[src/rtl/descr_pkg.sv]
// Shared constants and FSM state type for the descrambler/deframer.
// Descrambler polynomial is x^12+x^9+x^2+1, matching the upstream serial scrambler.
package descr_pkg;

   localparam int LFSR_LEN = 12;
   localparam int TAP_A    = 1;
   localparam int TAP_B    = 8;
   localparam int TAP_C    = 11;

   typedef enum logic [1:0] {
      HUNT,
      CONFIRM,
      LOCK
   } state_t;

endpackage

[src/rtl/descrambler_core.sv]
// Self-synchronising serial descrambler: history of received bits XORed with the taps.
// Recovered bit is combinational, so it is valid in the same cycle as data_i.
module descrambler_core
   import descr_pkg::*;
(
   input  logic clk_i,
   input  logic rst_i,
   input  logic data_i,
   output logic bit_o
);

   logic [LFSR_LEN-1:0] hist;

   // NOTE: sequential state uses non-blocking assignments so every register samples pre-edge values.
   always_ff @(posedge clk_i) begin
      if (rst_i) begin
         hist <= '0;
      end else begin
         hist <= {hist[LFSR_LEN-2:0], data_i};
      end
   end

   assign bit_o = data_i ^ hist[TAP_A] ^ hist[TAP_B] ^ hist[TAP_C];

endmodule

[src/rtl/descrambler_deframer.sv]
// Descrambles the serial stream, hunts/confirms sync alignment and emits payload bytes.
// Optional statistics counters are built when FRAME_STATS_EN is defined.
module descrambler_deframer
   import descr_pkg::*;
#(
   parameter int                SYNC_W    = 8,
   parameter logic [SYNC_W-1:0] SYNC_WORD = 8'hA7,
   parameter int                FRAME_LEN = 4,
   parameter int                LOCK_CNT  = 2,
   parameter int                LOSS_CNT  = 3
) (
   input  logic        clk_i,
   input  logic        rst_i,
   input  logic        data_i,
   output logic [7:0]  data_o,
   output logic        valid_o,
   output logic        sof_o,
   output logic        lock_o
`ifdef FRAME_STATS_EN
   ,
   output logic [15:0] frame_cnt_o,
   output logic [15:0] sync_err_cnt_o
`endif
);

   localparam int PAY_BITS   = 8 * FRAME_LEN;
   localparam int FRAME_BITS = PAY_BITS + SYNC_W;
   localparam int CNT_W      = $clog2(FRAME_BITS);
   localparam int GOOD_W     = $clog2(LOCK_CNT + 1);
   localparam int MISS_W     = $clog2(LOSS_CNT + 1);

   localparam logic [CNT_W-1:0]  LAST_BIT = CNT_W'(FRAME_BITS - 1);
   localparam logic [CNT_W-1:0]  PAY_END  = CNT_W'(PAY_BITS);
   localparam logic [CNT_W-1:0]  BYTE0_END = CNT_W'(7);
   localparam logic [GOOD_W-1:0] GOOD_MAX = GOOD_W'(LOCK_CNT);
   localparam logic [MISS_W-1:0] LOSS_MAX = MISS_W'(LOSS_CNT);

   state_t              state_q, state_d;
   logic [CNT_W-1:0]    bit_cnt_q, bit_cnt_d;
   logic [GOOD_W-1:0]   good_q, good_d;
   logic [MISS_W-1:0]   miss_q, miss_d;
   logic [SYNC_W-1:0]   win_q, win_d;
   logic [6:0]          byte_q;
   logic [7:0]          byte_d;
   logic                d_bit;
   logic                match;
   logic                at_check;
   logic                emit;
   logic                emit_sof;

   descrambler_core u_core (
      .clk_i  (clk_i),
      .rst_i  (rst_i),
      .data_i (data_i),
      .bit_o  (d_bit)
   );

   // The sync test sees the window including the bit sampled on this edge.
   if (SYNC_W == 1) begin : g_win1
      assign win_d = d_bit;
   end else begin : g_winn
      assign win_d = {win_q[SYNC_W-2:0], d_bit};
   end

   assign byte_d   = {byte_q, d_bit};
   assign match    = (win_d == SYNC_WORD);
   assign at_check = (bit_cnt_q == LAST_BIT);
   assign lock_o   = (state_q == LOCK);

   // NOTE: every signal written here gets a default first, otherwise a missed branch infers a latch.
   always_comb begin
      state_d   = state_q;
      bit_cnt_d = at_check ? '0 : bit_cnt_q + 1'b1;
      good_d    = good_q;
      miss_d    = miss_q;
      emit      = 1'b0;
      emit_sof  = 1'b0;

      unique case (state_q)
         HUNT: begin
            bit_cnt_d = '0;
            if (match) begin
               good_d  = GOOD_W'(1);
               miss_d  = '0;
               state_d = (LOCK_CNT == 1) ? LOCK : CONFIRM;
            end
         end
         CONFIRM: begin
            if (at_check) begin
               if (match) begin
                  good_d = good_q + 1'b1;
                  miss_d = '0;
                  if (good_q + 1'b1 == GOOD_MAX) state_d = LOCK;
               end else begin
                  state_d = HUNT;
               end
            end
         end
         LOCK: begin
            if (at_check) begin
               if (match) begin
                  miss_d = '0;
               end else begin
                  // Flywheel: alignment is kept until LOSS_CNT consecutive misses.
                  miss_d = miss_q + 1'b1;
                  if (miss_q + 1'b1 == LOSS_MAX) state_d = HUNT;
               end
            end else if (bit_cnt_q < PAY_END && bit_cnt_q[2:0] == 3'd7) begin
               emit     = 1'b1;
               emit_sof = (bit_cnt_q == BYTE0_END);
            end
         end
         default: state_d = HUNT;
      endcase
   end

   always_ff @(posedge clk_i) begin
      if (rst_i) begin
         state_q   <= HUNT;
         bit_cnt_q <= '0;
         good_q    <= '0;
         miss_q    <= '0;
         win_q     <= '0;
         byte_q    <= '0;
         data_o    <= '0;
         valid_o   <= 1'b0;
         sof_o     <= 1'b0;
      end else begin
         state_q   <= state_d;
         bit_cnt_q <= bit_cnt_d;
         good_q    <= good_d;
         miss_q    <= miss_d;
         win_q     <= win_d;
         byte_q    <= byte_d[6:0];
         valid_o   <= emit;
         sof_o     <= emit_sof;
         if (emit) data_o <= byte_d;
      end
   end

`ifdef FRAME_STATS_EN
   logic good_sync;
   logic bad_sync;

   assign good_sync = (state_q == LOCK) && at_check && match;
   assign bad_sync  = (state_q == LOCK) && at_check && !match;

   always_ff @(posedge clk_i) begin
      if (rst_i) begin
         frame_cnt_o    <= '0;
         sync_err_cnt_o <= '0;
      end else begin
         if (good_sync && frame_cnt_o != 16'hFFFF) frame_cnt_o <= frame_cnt_o + 1'b1;
         if (bad_sync && sync_err_cnt_o != 16'hFFFF) sync_err_cnt_o <= sync_err_cnt_o + 1'b1;
      end
   end
`endif

endmodule

[config.mk]
export PLATFORM = asap7
export DESIGN_NAME = descrambler_deframer
export DESIGN_NICKNAME = d
export VERILOG_FILES = /design/src/rtl/descr_pkg.sv /design/src/rtl/descrambler_core.sv /design/src/rtl/descrambler_deframer.sv
export SDC_FILE = /design/constraint.sdc
export NUM_CORES = 1
export LEC_CHECK = 0
export BUFFER_PORTS_ARGS = -buffer_cell BUFx3_ASAP7_75t_R
export CORE_ASPECT_RATIO = 1.4
export CORE_MARGIN = 1
export CORE_UTILIZATION = 53
export CORNER = WC
export CTS_CLUSTER_DIAMETER = 5
export CTS_CLUSTER_SIZE = 24
export DETAILED_ROUTE_END_ITERATION = 10
export GPL_ROUTABILITY_DRIVEN = 0
export PLACE_DENSITY = 0.83
export SYNTH_ARGS = -nofsm -noshare
export SYNTH_HDL_FRONTEND = slang
export SYNTH_SLANG_ARGS = --single-unit
[constraint.sdc]
# times in ps, capacitances in fF
create_clock -name clk_i -period 430 [get_ports clk_i]
set_input_delay 107.5 -clock clk_i [delete_from_list [all_inputs] [get_ports clk_i]]
set_output_delay 107.5 -clock clk_i [all_outputs]
set_load 1 [all_outputs]
[asap7_excerpts/config.mk]
# Some lines of asap7/config.mk
# A value set with ?= is a default, which the design's own settings replace.
export DONT_USE_CELLS          = *x1p*_ASAP7* *xp*_ASAP7*
export DONT_USE_CELLS          += SDF* ICG*
export IO_PLACER_H             ?= M4
export IO_PLACER_V             ?= M5
export PLACE_DENSITY ?= 0.60
export MIN_ROUTING_LAYER       ?= M2
export MIN_CLK_ROUTING_LAYER   ?= M4
export MAX_ROUTING_LAYER       ?= M7
[asap7_excerpts/tech.lef]
# Some lines of asap7/lef/asap7_tech_1x_201209.lef
LAYER M1
  TYPE ROUTING ;
  DIRECTION VERTICAL ;
  PITCH 0.036 ;
  WIDTH 0.018 ;
END M1
LAYER M2
  TYPE ROUTING ;
  DIRECTION HORIZONTAL ;
  WIDTH 0.018 ;
  PITCH 0.045 0.036 ;
END M2
LAYER M3
  TYPE ROUTING ;
  DIRECTION VERTICAL ;
  PITCH 0.036 ;
  WIDTH 0.018 ;
END M3
LAYER M4
  TYPE ROUTING ;
  DIRECTION HORIZONTAL ;
  PITCH 0.048 ;
  WIDTH 0.024 ;
END M4
LAYER M5
  TYPE ROUTING ;
  DIRECTION VERTICAL ;
  PITCH 0.048 ;
  WIDTH 0.024 ;
END M5
LAYER M6
  TYPE ROUTING ;
  DIRECTION HORIZONTAL ;
  PITCH 0.064 ;
  WIDTH 0.032 ;
END M6
LAYER M7
  TYPE ROUTING ;
  DIRECTION VERTICAL ;
  PITCH 0.064 ;
  WIDTH 0.032 ;
  TYPE ROUTING ;
  DIRECTION VERTICAL ;
END M7
# Some lines of asap7/lef/asap7sc7p5t_28_R_1x_220121a.lef
SITE asap7sc7p5t
  CLASS CORE ;
  SIZE 0.054 BY 0.270 ;
END asap7sc7p5t
[asap7_excerpts/setRC.tcl]
# Some lines of asap7/setRC.tcl
# Resistance in kohm and capacitance in fF, per um of wire. Final timing uses extracted values instead.
set_layer_rc -layer M2 -resistance 4.62311E-02 -capacitance 1.84542E-01
set_layer_rc -layer M3 -resistance 3.63251E-02 -capacitance 1.53955E-01
set_layer_rc -layer M4 -resistance 2.03083E-02 -capacitance 1.89434E-01
set_layer_rc -layer M5 -resistance 1.93005E-02 -capacitance 1.71593E-01
set_layer_rc -layer M6 -resistance 1.18619E-02 -capacitance 1.76146E-01
set_layer_rc -layer M7 -resistance 1.25311E-02 -capacitance 1.47030E-01
set_wire_rc -signal -resistance 3.23151E-02 -capacitance 1.73323E-01
set_wire_rc -clock -resistance 5.13971E-02 -capacitance 1.44549E-01
[asap7_excerpts/cells.lib]
/* Parts of the Liberty data used for synthesis and timing (excerpt, values as in the source).
   Cells: for some kinds of gate, the type with the most total area after synthesis (run 1). Some
   cells of the worst setup path after layout (run 1) are included. Some of that path's arcs have
   their delay table, with only the index points near the path's slews and loads. Of an arc's
   conditions, only those that set its delay on the path are kept. All files have the units and
   conditions of the first. Everything else is left out. */
/* asap7/lib/NLDM/asap7sc7p5t_OA_RVT_SS_nldm_211120.lib.gz */
library (asap7sc7p5t_OA_RVT_SS_nldm_211120) {
  delay_model : table_lookup;
  capacitive_load_unit (1,ff);
  leakage_power_unit : "1pW";
  time_unit : "1ps";
  voltage_unit : "1V";
  input_threshold_pct_fall : 50;
  input_threshold_pct_rise : 50;
  nom_temperature : 100;
  nom_voltage : 0.63;
  output_threshold_pct_fall : 50;
  output_threshold_pct_rise : 50;
  slew_lower_threshold_pct_fall : 10;
  slew_lower_threshold_pct_rise : 10;
  slew_upper_threshold_pct_fall : 90;
  slew_upper_threshold_pct_rise : 90;
  operating_conditions (PVT_0P63V_100C) {
    process : 1;
    temperature : 100;
    voltage : 0.63;
  }
  lu_table_template (delay_template_7x7_x1) {
    variable_1 : input_net_transition;
    variable_2 : total_output_net_capacitance;
  }
  cell (OA211x2_ASAP7_75t_R) {
    area : 0.11664;
    leakage_power () {
      value : 2244.72;
    }
    pin (Y) {
      direction : output;
      function : "(A1 * B * C) + (A2 * B * C)";
      timing () {
        related_pin : "B";
        timing_sense : positive_unate;
        timing_type : combinational;
        when : "(A1 * A2 * C)";
        cell_fall (delay_template_7x7_x1) {
          index_1 ("40, 80");
          index_2 ("1.44, 2.88, 5.76");
          values ( \
            "64.5959, 70.8144, 80.6286", \
            "79.7972, 85.8514, 95.6142" \
          );
        }
      }
    }
    pin (A1) {
      direction : input;
      capacitance : 0.452518;
    }
    pin (A2) {
      direction : input;
      capacitance : 0.481403;
    }
    pin (B) {
      direction : input;
      capacitance : 0.364942;
    }
    pin (C) {
      direction : input;
      capacitance : 0.375156;
    }
  }
}
/* asap7/lib/NLDM/asap7sc7p5t_SEQ_RVT_SS_nldm_220123.lib */
library (asap7sc7p5t_SEQ_RVT_SS_nldm_220123) {
  lu_table_template (delay_template_7x7) {
    variable_1 : input_net_transition;
    variable_2 : total_output_net_capacitance;
  }
  cell (DFFHQNx1_ASAP7_75t_R) {
    area : 0.2916;
    leakage_power () {
      value : 3148.24;
    }
    pin (QN) {
      direction : output;
      function : "IQN";
      timing () {
        related_pin : "CLK";
        timing_sense : non_unate;
        timing_type : rising_edge;
        cell_fall (delay_template_7x7) {
          index_1 ("20, 40, 80, 160");
          index_2 ("1.44, 2.88");
          values ( \
            "82.6789, 95.7604", \
            "89.5065, 102.591", \
            "100.137, 113.216", \
            "115.02, 128.135" \
          );
        }
      }
    }
    pin (CLK) {
      direction : input;
      capacitance : 0.446638;
    }
    pin (D) {
      direction : input;
      capacitance : 0.524726;
    }
    ff (IQN,IQNN) {
      clocked_on : "CLK";
      next_state : "!D";
    }
  }
}
/* asap7/lib/NLDM/asap7sc7p5t_SIMPLE_RVT_SS_nldm_211120.lib.gz */
library (asap7sc7p5t_SIMPLE_RVT_SS_nldm_211120) {
  lu_table_template (delay_template_7x7_x1) {
    variable_1 : input_net_transition;
    variable_2 : total_output_net_capacitance;
  }
  cell (NOR2x1_ASAP7_75t_R) {
    area : 0.08748;
    leakage_power () {
      value : 1352.53;
    }
    pin (Y) {
      direction : output;
      function : "(!A * !B)";
    }
    pin (A) {
      direction : input;
      capacitance : 0.940205;
    }
    pin (B) {
      direction : input;
      capacitance : 0.955654;
    }
  }
  cell (OR3x1_ASAP7_75t_R) {
    area : 0.08748;
    pin (Y) {
      direction : output;
      function : "(A) + (B) + (C)";
      timing () {
        related_pin : "A";
        timing_sense : positive_unate;
        timing_type : combinational;
        cell_fall (delay_template_7x7_x1) {
          index_1 ("40, 80");
          index_2 ("0.72, 1.44, 2.88");
          values ( \
            "48.7704, 54.2611, 63.2867", \
            "58.1873, 64.1409, 73.3708" \
          );
        }
      }
    }
    pin (A) {
      direction : input;
      capacitance : 0.549179;
    }
    pin (B) {
      direction : input;
      capacitance : 0.510903;
    }
    pin (C) {
      direction : input;
      capacitance : 0.511424;
    }
  }
  cell (OR4x1_ASAP7_75t_R) {
    area : 0.10206;
    pin (Y) {
      direction : output;
      function : "(A) + (B) + (C) + (D)";
      timing () {
        related_pin : "D";
        timing_sense : positive_unate;
        timing_type : combinational;
        cell_fall (delay_template_7x7_x1) {
          index_1 ("10, 20, 40");
          index_2 ("1.44, 2.88, 5.76, 11.52");
          values ( \
            "64.2198, 74.318, 91.0416, 120.609", \
            "66.0229, 76.118, 92.8381, 122.403", \
            "69.2171, 79.3043, 96.0238, 125.631" \
          );
        }
      }
    }
    pin (A) {
      direction : input;
      capacitance : 0.553988;
    }
    pin (B) {
      direction : input;
      capacitance : 0.50988;
    }
    pin (C) {
      direction : input;
      capacitance : 0.505853;
    }
    pin (D) {
      direction : input;
      capacitance : 0.524946;
    }
  }
}
Word-level counts from Yosys, hierarchy flattened
Index checks and enable logic that the tools add are counted.
{ "totals": {"reg_bits": 48, "in_bits": 3, "output_inout_bits": 11, "elab_cells": 62} }
{ "op_classes": {"addsub": 3, "n_lt_le_gt_ge": 1, "eq_ne": 15, "mux": 19, "bitwise": 5, "n_reduce_logical": 9} }
{ "op_table": {"columns": ["operator", "count"], "rows": [
  ["2-bit two-way mux", 13],
  ["2-bit case mux with 3 select lines", 2],
  ["8-bit == test (second input constant)", 1],
  ["2-bit inequality test (second input constant)", 4],
  ["6-bit by 1-bit adder with 6-bit output (second input constant)", 1],
  ["2-bit == test (second input constant)", 3],
  ["6-bit by 3-bit == test with 1-bit output (second input constant)", 1],
  ["6-bit == test (second input constant)", 1],
  ["6-bit < comparator (second input constant)", 1],
  ["6-bit AND reduction", 1],
  ["2-bit by 1-bit adder with 2-bit output (second input constant)", 2],
  ["2-bit by 1-bit inequality test with 1-bit output (second input constant)", 2],
  ["2-bit case mux with 2 select lines", 1],
  ["4-bit AND reduction", 1],
  ["4-bit OR reduction", 1],
  ["3-bit == test (second input constant)", 1],
  ["1-bit two-way mux", 3],
  ["3-bit inequality test (second input constant)", 1],
  ["3-bit AND reduction", 1],
  ["3-bit nonzero test", 1],
  ["3-bit OR reduction", 1],
  ["1-bit XOR", 3],
  ["2-bit by 1-bit == test with 1-bit output (second input constant)", 1],
  ["2-bit zero test", 1],
  ["3 further kinds", 4]
]} }

Depth between registers and ports, before layout
Gate-level depths: netlist (run 1).
{ "depth": {"ltp_word": 7, "ltp_mapped": 9, "mapped_depth_nobuf": 6} }

Cells and area by module
From an unflattened synthesis (run 1), not the netlist that was laid out.
{ "unflattened": {"hier_cells": 177, "area_unflattened_um2": 24.159} }
{ "by_module_without_submodules": {"columns": ["module", "n_inst", "cells_per_inst", "area_per_inst_um2", "seq_area_each_um2"], "rows": [
  ["descrambler_deframer", 1, 148, 18.896, 8.456],
  ["descrambler_core", 1, 29, 5.263, 3.499]
]} }

Worst setup path before layout (run 1)
Ideal clock, no wire load.
{ "synth_path": {"path_kind": "flip-flop to flip-flop", "startpoint": "reg bit_cnt_q[0]", "endpoint": "reg state_q[0]", "setup_time_ps": 28.6, "arrival_time_ps": 387.9, "required_time_ps": 401.4, "setup_slack_ps": 13.4, "stages_incl_launch_ff": 7, "n_path_buf": 1, "period_less_slack_ps": 416.6, "cell_sequence": "DFFHQNx1 > OR3x1 > OR3x1 > BUFx2 > OAI21x1 > AND5x1 > AO31x2"} }
{ "synth_between": {"elab_chain_len": 3, "word_cells_on_any_way": 4, "classes_between": "eq/ne: 3; reduce/logical: 1"} }
{ "synth_lines": {"columns": ["item", "line_no", "rtl"], "rows": [
  ["from (decl)", "descrambler_deframer.sv:39", "logic [CNT_W-1:0] bit_cnt_q, bit_cnt_d;"],
  ["from (signal assigned)", "descrambler_deframer.sv:130", "bit_cnt_q <= bit_cnt_d;"],
  ["6-bit == test *", "descrambler_deframer.sv:67", "assign at_check = (bit_cnt_q == LAST_BIT);"],
  ["2-bit inequality test (no line) or 2-bit by 1-bit inequality test with 1-bit output (tied branches)", null, null],
  ["6-bit AND reduction (no line) *", null, null],
  ["to (signal assigned)", "descrambler_deframer.sv:129", "state_q <= state_d;"],
  ["to (decl)", "descrambler_deframer.sv:38", "state_t state_q, state_d;"]
]} }
Every way passes the cells marked *; elsewhere a longest branch is shown, timed or not.
A chain may end at the register's enable or synchronous reset.

Final worst setup path (run 1)
{ "layout_path": {"startpoint": "reg win_q[6]", "endpoint": "reg miss_q[0]"} }
{ "layout_between": {"elab_chain_len": 4, "word_cells_on_any_way": 6, "classes_between": "eq/ne: 1; mux: 5"} }
{ "layout_lines": {"columns": ["item", "line_no", "rtl"], "rows": [
  ["from (decl)", "descrambler_deframer.sv:42", "logic [SYNC_W-1:0] win_q, win_d;"],
  ["from (signal assigned)", "descrambler_deframer.sv:133", "win_q <= win_d;"],
  ["8-bit == test *", "descrambler_deframer.sv:66", "assign match = (win_d == SYNC_WORD);"],
  ["2-bit two-way mux (on tied branches) (2 in series)", null, null],
  ["2-bit case mux with 3 select lines *", "descrambler_deframer.sv:79", "unique case (state_q)"],
  ["to (signal assigned)", "descrambler_deframer.sv:132", "miss_q <= miss_d;"],
  ["to (decl)", "descrambler_deframer.sv:41", "logic [MISS_W-1:0] miss_q, miss_d;"]
]} }
Every way passes the cells marked *; elsewhere a longest branch is shown, timed or not. The select of a mux whose other input is x is not followed.

The excerpt's cells in the synthesized netlist (run 1)
{ "synth_cells_by_type": {"columns": ["cell_type", "count", "area_um2"], "rows": [
  ["DFFHQNx1", 41, 11.956],
  ["NOR2x1", 22, 1.925],
  ["OA211x2", 11, 1.283],
  ["OR3x1", 5, 0.437],
  ["OR4x1", 2, 0.204],
  ["other types (24)", 89, 8.281],
  ["all cells", 170, 24.086]
]} }

Worst setup path after layout (run 1), arc by arc
With extracted wires. A load is pins plus wire; the timer also models wire resistance, so a delay can differ from the table's value at that load.
{ "layout_launch": {"path_kind": "flip-flop to flip-flop", "launch_clk_at_ps": 82.2} }
{ "layout_arcs": {"columns": ["cell_type", "arc", "edge_in_out", "wire_delay_in_ps", "input_transition_ps", "load_cap_fF", "cell_delay_ps"], "rows": [
  ["DFFHQNx1", "CLK->QN", "rise->fall", 0.0, 62.8, 1.49, 96.0],
  ["OR3x1", "A->Y", "fall->fall", 0.0, 40.5, 0.76, 49.2],
  ["OR4x1", "D->Y", "fall->fall", 0.1, 19.1, 3.60, 79.9],
  ["OR4x1", "C->Y", "fall->fall", 0.5, 53.2, 4.18, 87.9],
  ["OA211x2", "B->Y", "fall->fall", 0.9, 59.8, 0.67, 68.8],
  ["OA21x2", "A2->Y", "fall->fall", 0.1, 20.3, 0.59, 37.2]
]} }
{ "layout_capture": {"arrival_time_ps": 502.9, "required_time_ps": 513.3, "setup_slack_ps": 10.4} }

==> results.yml, run 1 <==
status:
  status: "complete, no violations"
synthesis:
  synth_fa_ha_area_share_pct: 0
  ys_warn_count: 1
  synth-simple-area-share_pct: 26.0
  synth_area_leaders: "DFFHQNx1 50%, NOR2x1 8.0%, OA211x2 5.3%"
  synth_common_cells: "41 x DFFHQNx1, 22 x NOR2x1, 17 x INVx1"
  synthXorXnorAreaFrac_pct: 4.00
  netlist_instances: 170
  synth_comb_area_leader: "simple AND/OR/NAND/NOR gates"
  ys_seq_elements: 41
  async_flop_share_pct: 0
  synthMostInstantiatedCell: "DFFHQNx1"
  synth_top_cell_area_share_pct: 49.6
  synth-compound-area-share_pct: 12.0
  syn_nets: 173
  netlist-cell-type-count: 29
  ys_seq_area_share_pct: 49.6
  syn_area_um2: 24.1
  avgSynthCellArea_um2: 0.142
  synth-main-ff-cell: "DFFHQNx1"
  yosysTopAreaCell: "DFFHQNx1"
setup_path:
  crit_start: "win_q[6]"
  cp.required_ps: 513
  cp_max_fo: 5
  r2r_start: "win_q[6]"
  path_class: "reg2reg"
  startpoint_type: "register"
  cp-end-kind: "register"
  crit_arrival_ps: 503
power:
  irDropWorstVdd_v: 0.00387
  p_sw_share_pct: 21.5
  clockPowerShare_pct: 38.7
  p_per_area_mw_per_mm2: 5560
  power_switching_w: 0.0000331
  share_comb_of_total_power_pct: 3.0
  p_seq_share_pct: 58.2
  internal_power_w: 0.000120
  total_power_w: 0.000154
  p_leak_nw: 360
place:
  post_dp_cell_area_um2: 26.5
  place_inst: 237
  io_buffers: 13
  hpwl_um: 251
timing:
  worst_pin_slew_ps: 147
  hold_viol: 0
  drv_slew: 0
  max_slew_margin_pct: 54.2
  timing.final.crit_period_ps: 420
  period_share_pct: 97.6
  skew_ps: 8.97
  rsz0062_at_grt: "no"
  setup_viol: 0
  fmax_mhz: 2380
drt:
  drc: 0
  viasPerCell: 5.52
  drt_wl_total_um: 331
  wl_per_cell_um: 1.34
  drt_iter0_markers: 32
  vias: 1363
  ant_nets: 0
  dr.pass1.iters: 2
die:
  dieArea_um2: 76.8
  coreArea_um2: 44.4
  boundaryPins: 14
  die_w_um: 7.70
  start_util_pct: 54.3
  rows: 29
  die-height_um: 9.98
final_layout:
  final_cells: 247
  synthToLayoutAreaGrowth_pct: 15.0
  fin_area_um2: 27.7
  layout.nets: 191
  antennaDiodeCount: 0
  drive_gt1_share_pct: 36.5
  fill_cells: 231
global_routing:
  grt.total_usage_pct: 5.75
  overflow: 0
  grt_pass1_wl_um: 570
  grt_start_max_net_pins: 19
  grt_pass1_vias: 1354
cts:
  clock_latency_ps: 81
  clock_path_buffers: 2
  cts_sinks: 41
  clockRootBuffer: "BUFx2"
  h-tree-depth: 2
  numCtsBuffers: 5
  cts_tree: "done"
  clk_pin_slew_ps: 63
worst_hold_path:
  holdCritStartpoint: "data_i"
  hold_class: "in2reg"
job:
  maxCapViolations: 0
==> state kept, by name, summed over array words and instances (netlist names) <==
| signal | cells |
|---|---|
| bit_cnt_q | 6 |
| miss_q | 2 |
| win_q | 7 |
| valid_o | 1 |
| u_core.hist | 12 |
| sof_o | 1 |
| state_q | 2 |
| data_o | 8 |
| good_q | 2 |
==> timing repair <==
action,CTS,global route
setup endpoints to repair,1,1
gates resized for setup,0,1
hold buffers,0,0
setup buffers,2,0
endpoints found under the hold margin,0,0
==> power groups by stage <==
| stage | registers [W] | clock network, W | logic [W] |
|---|---|---|---|
| after floorplan | 0.0000935 | 0 | 0.00000330 |
| after global placement | 0.0000934 | 0 | 0.00000462 |
| after detailed placement | 0.0000934 | 0 | 0.00000467 |
| after CTS | 0.0000896 | 0.0000605 | 0.00000468 |
| after global routing | 0.0000897 | 0.0000626 | 0.00000492 |
| final | 0.0000896 | 0.0000596 | 0.00000466 |
==> cell type report <==
class	instances	area (µm²)	area share (%)
multi-input combinational	96	10.2	36.7
sequential	41	12.0	43.2
timing repair buffer	25	2.03	7.32
clock inverter	2	0.175	0.632
tap	58	1.69	6.11
inverter	19	0.875	3.16
clock buffer	6	0.802	2.89
==> cells in the final DEF (no fill, tap or decap), types with 4 or more instances in the layout <==
cell      netlist  layout
AND2x2          6       6
AND3x1          9       9
BUFx2          12      16
BUFx3           0      14
DFFHQNx1       41      41
INVx1          17      17
NAND2x1        14      13
NOR2x1         22      22
OA211x2        11      11
OA21x2          4       4
OAI21x1         4       4
OR3x1           5       5
XNOR2x2         4       4
==> critical path: stages (launching register included) <==
cell and delay, ps:
DFFHQNx1 96, OR3x1 49, OR4x1 80, OR4x1 88, OA211x2 69, OA21x2 37
==> per-layer routing <==
metal,wire length (µm),GRT usage (%),vias to the layer above
M6,0,0,0
M3,176,12.5,47
M5,7,1.84,0
M2,128,11.1,722
M1,-,-,582
M4,19,2.33,12
M7,0,0,-
==> path summary, 6_finish.rpt <==
check,cells after the start,slack (ps),endpoint
max reg2reg,5,10,miss_q[0]
max,5,10,miss_q[0]
min reg2reg,1,62,u_core.hist[7]
min,2,47,u_core.hist[0]
==> cells by family (layout without fill, tap and decap cells) <==
family,after synthesis,after routing
buf+inv,33,52
compound gates,23,23
xor+xnor,6,6
flops,41,41
simple gates,67,67
==> stage by stage <==
| step | hold slack [ps] | TNS [ps] | worst slack, ps | utilization [%] |
|---|---|---|---|---|
| floorplan | 71.7 | 0 | 13.4 | - |
| global placement | 73.0 | -9.85 | -3.64 | 59.7 |
| detailed placement | 73.4 | -24.5 | -8.84 | 59.7 |
| CTS | 44.0 | 0 | 0.524 | 62.3 |
| global route | 42.2 | 0 | 1.14 | 62.4 |
| finish | 47.4 | 0 | 10.4 | 62.4 |
(Power assumes the default switching activity.)
==> run 2, diff against run 1 <==
--- a/config.mk
+++ b/config.mk
@@ -8,13 +8,13 @@
 export BUFFER_PORTS_ARGS = -buffer_cell BUFx3_ASAP7_75t_R
 export CORE_ASPECT_RATIO = 1.4
 export CORE_MARGIN = 1
-export CORE_UTILIZATION = 53
+export CORE_UTILIZATION = 45
 export CORNER = WC
 export CTS_CLUSTER_DIAMETER = 5
 export CTS_CLUSTER_SIZE = 24
 export DETAILED_ROUTE_END_ITERATION = 10
 export GPL_ROUTABILITY_DRIVEN = 0
-export PLACE_DENSITY = 0.83
+export PLACE_DENSITY = 0.74
 export SYNTH_ARGS = -nofsm -noshare
 export SYNTH_HDL_FRONTEND = slang
 export SYNTH_SLANG_ARGS = --single-unit
==> results.yml, run 2 (synthesis results as in run 1) <==
status:
  status: "complete, no violations"
final_layout:
  largest_register: "u_core.hist"
  layout.nets: 192
  final_util_pct: 53.8
  largest_reg_flops: 12
  antennaDiodeCount: 0
  drive_gt1_share_pct: 36.8
  reg_top3: "u_core.hist (12), data_o (8), win_q (7)"
  most-common-layout-cells: "41 x DFFHQNx1, 22 x NOR2x1, 17 x INVx1, 16 x BUFx3, 15 x BUFx2"
  synthToLayoutAreaGrowth_pct: 15.1
  final_common_cell: "DFFHQNx1"
  fin_area_um2: 27.7
drt:
  m2_length_um: 129
  ant_nets: 0
  dr.pass1.iters: 2
  vias: 1391
  drt_iter0_markers: 31
  wl_m4_um: 19
  drt_wl_total_um: 348
  wl_per_cell_um: 1.38
  dr_wl_m3_um: 188
  drc: 0
  viasPerCell: 5.52
setup_path:
  crit_arrival_ps: 498
  r2r_start: "win_q[6]"
  startpoint_type: "register"
  crit_start: "win_q[6]"
  worstRegToRegCells: 5
  cp_max_fo: 5
  path_class: "reg2reg"
  cp-end-kind: "register"
  cp.required_ps: 513
timing:
  fmax_mhz: 2410
  timing.final.crit_period_ps: 415
  skew_ps: 9.17
  setup_viol: 0
  drv_slew: 0
  hold_viol: 0
  worst_pin_slew_ps: 158
  rsz0062_at_grt: "no"
  final.setup.worst_slack_ps: 15.1
  max_slew_margin_pct: 50.7
  totalNegativeSetupSlack_ps: 0
  period_share_pct: 96.5
worst_hold_path:
  worstHoldPathCells: 2
  hold_class: "in2reg"
  holdCritStartpoint: "data_i"
global_routing:
  grt.total_usage_pct: 5.54
  grt_pass1_vias: 1413
  grt_start_max_net_pins: 20
  overflow: 0
  grt_pass1_wl_um: 618
power:
  irDropWorstVdd_v: 0.00141
  p_leak_nw: 358
  total_power_w: 0.000145
  p_per_area_mw_per_mm2: 5240
cts:
  clock_latency_ps: 83
  clock_path_buffers: 2
  hold_buffers: 0
  numCtsBuffers: 5
  h-tree-depth: 2
  clk_pin_slew_ps: 61
  cts_tree: "done"
  clockRootBuffer: "BUFx2"
  cts_sinks: 41
die:
  start_util_pct: 46.7
  die-height_um: 10.7
  dieArea_um2: 87.2
  die_w_um: 8.18
  boundaryPins: 14
  coreArea_um2: 51.5
  rows: 31
place:
  io_buffers: 13
  post_dp_cell_area_um2: 26.7
  dp_slack_ps: -2.05
  hpwl_um: 261
job:
  maxCapViolations: 0
-- run 2: area by class of cell --
cell class              instances  area (µm²)
repair buffers                 26        2.13
inverters                      19       0.875
well taps                      62        1.81
multi-input cells              96        10.2
clock buffers                   7       0.685
clock inverters                 1       0.102
fillers                       256        23.8
flip-flops and latches         41        12.0
-- run 2: power by group --
| part | switching [W] | leakage, nW | internal [W] | total (W) |
|---|---|---|---|---|
| sequential | 0.000000488 | 104 | 0.0000890 | 0.0000896 |
| combinational | 0.00000272 | 241 | 0.00000180 | 0.00000476 |
| clock | 0.0000293 | 12.6 | 0.0000215 | 0.0000509 |
| total | 0.0000326 | 358 | 0.000112 | 0.000145 |
-- run 2: repair_timing --
action,4_1_cts,5_1_grt
setup buffers,2,0
gates resized for setup,1,0
endpoints found under the setup margin,1,0
-- run 2: stage by stage --
step | instances | hold WS [ps]
detailed placement | 242 | 73.2
floorplan | 170 | 71.7
global placement | 242 | 72.9
CTS | 252 | 44.4
finish | 252 | 45.1
global route | 252 | 38.5
-- run 2: layer usage --
layer  track usage (%)  share of wire, %
M7                   0                 0
M4                1.52               5.5
M5                2.30               2.9
M3                12.3                54
M2                10.9                37
M6                   0                 0
-- run 2: final timing paths --
check	endpoint	slack [ps]
worst max-delay path	miss_q[1]	15
worst min-delay path	u_core.hist[0]	45
worst max register to register	miss_q[1]	15
worst min register to register	u_core.hist[11]	65
-- run 2: worst max-delay path: stages (launching register included) --
cell and delay [ps]:
DFFHQNx1 97, OR3x1 50, OR4x1 80, OR4x1 85, OA211x2 66, OA21x2 37
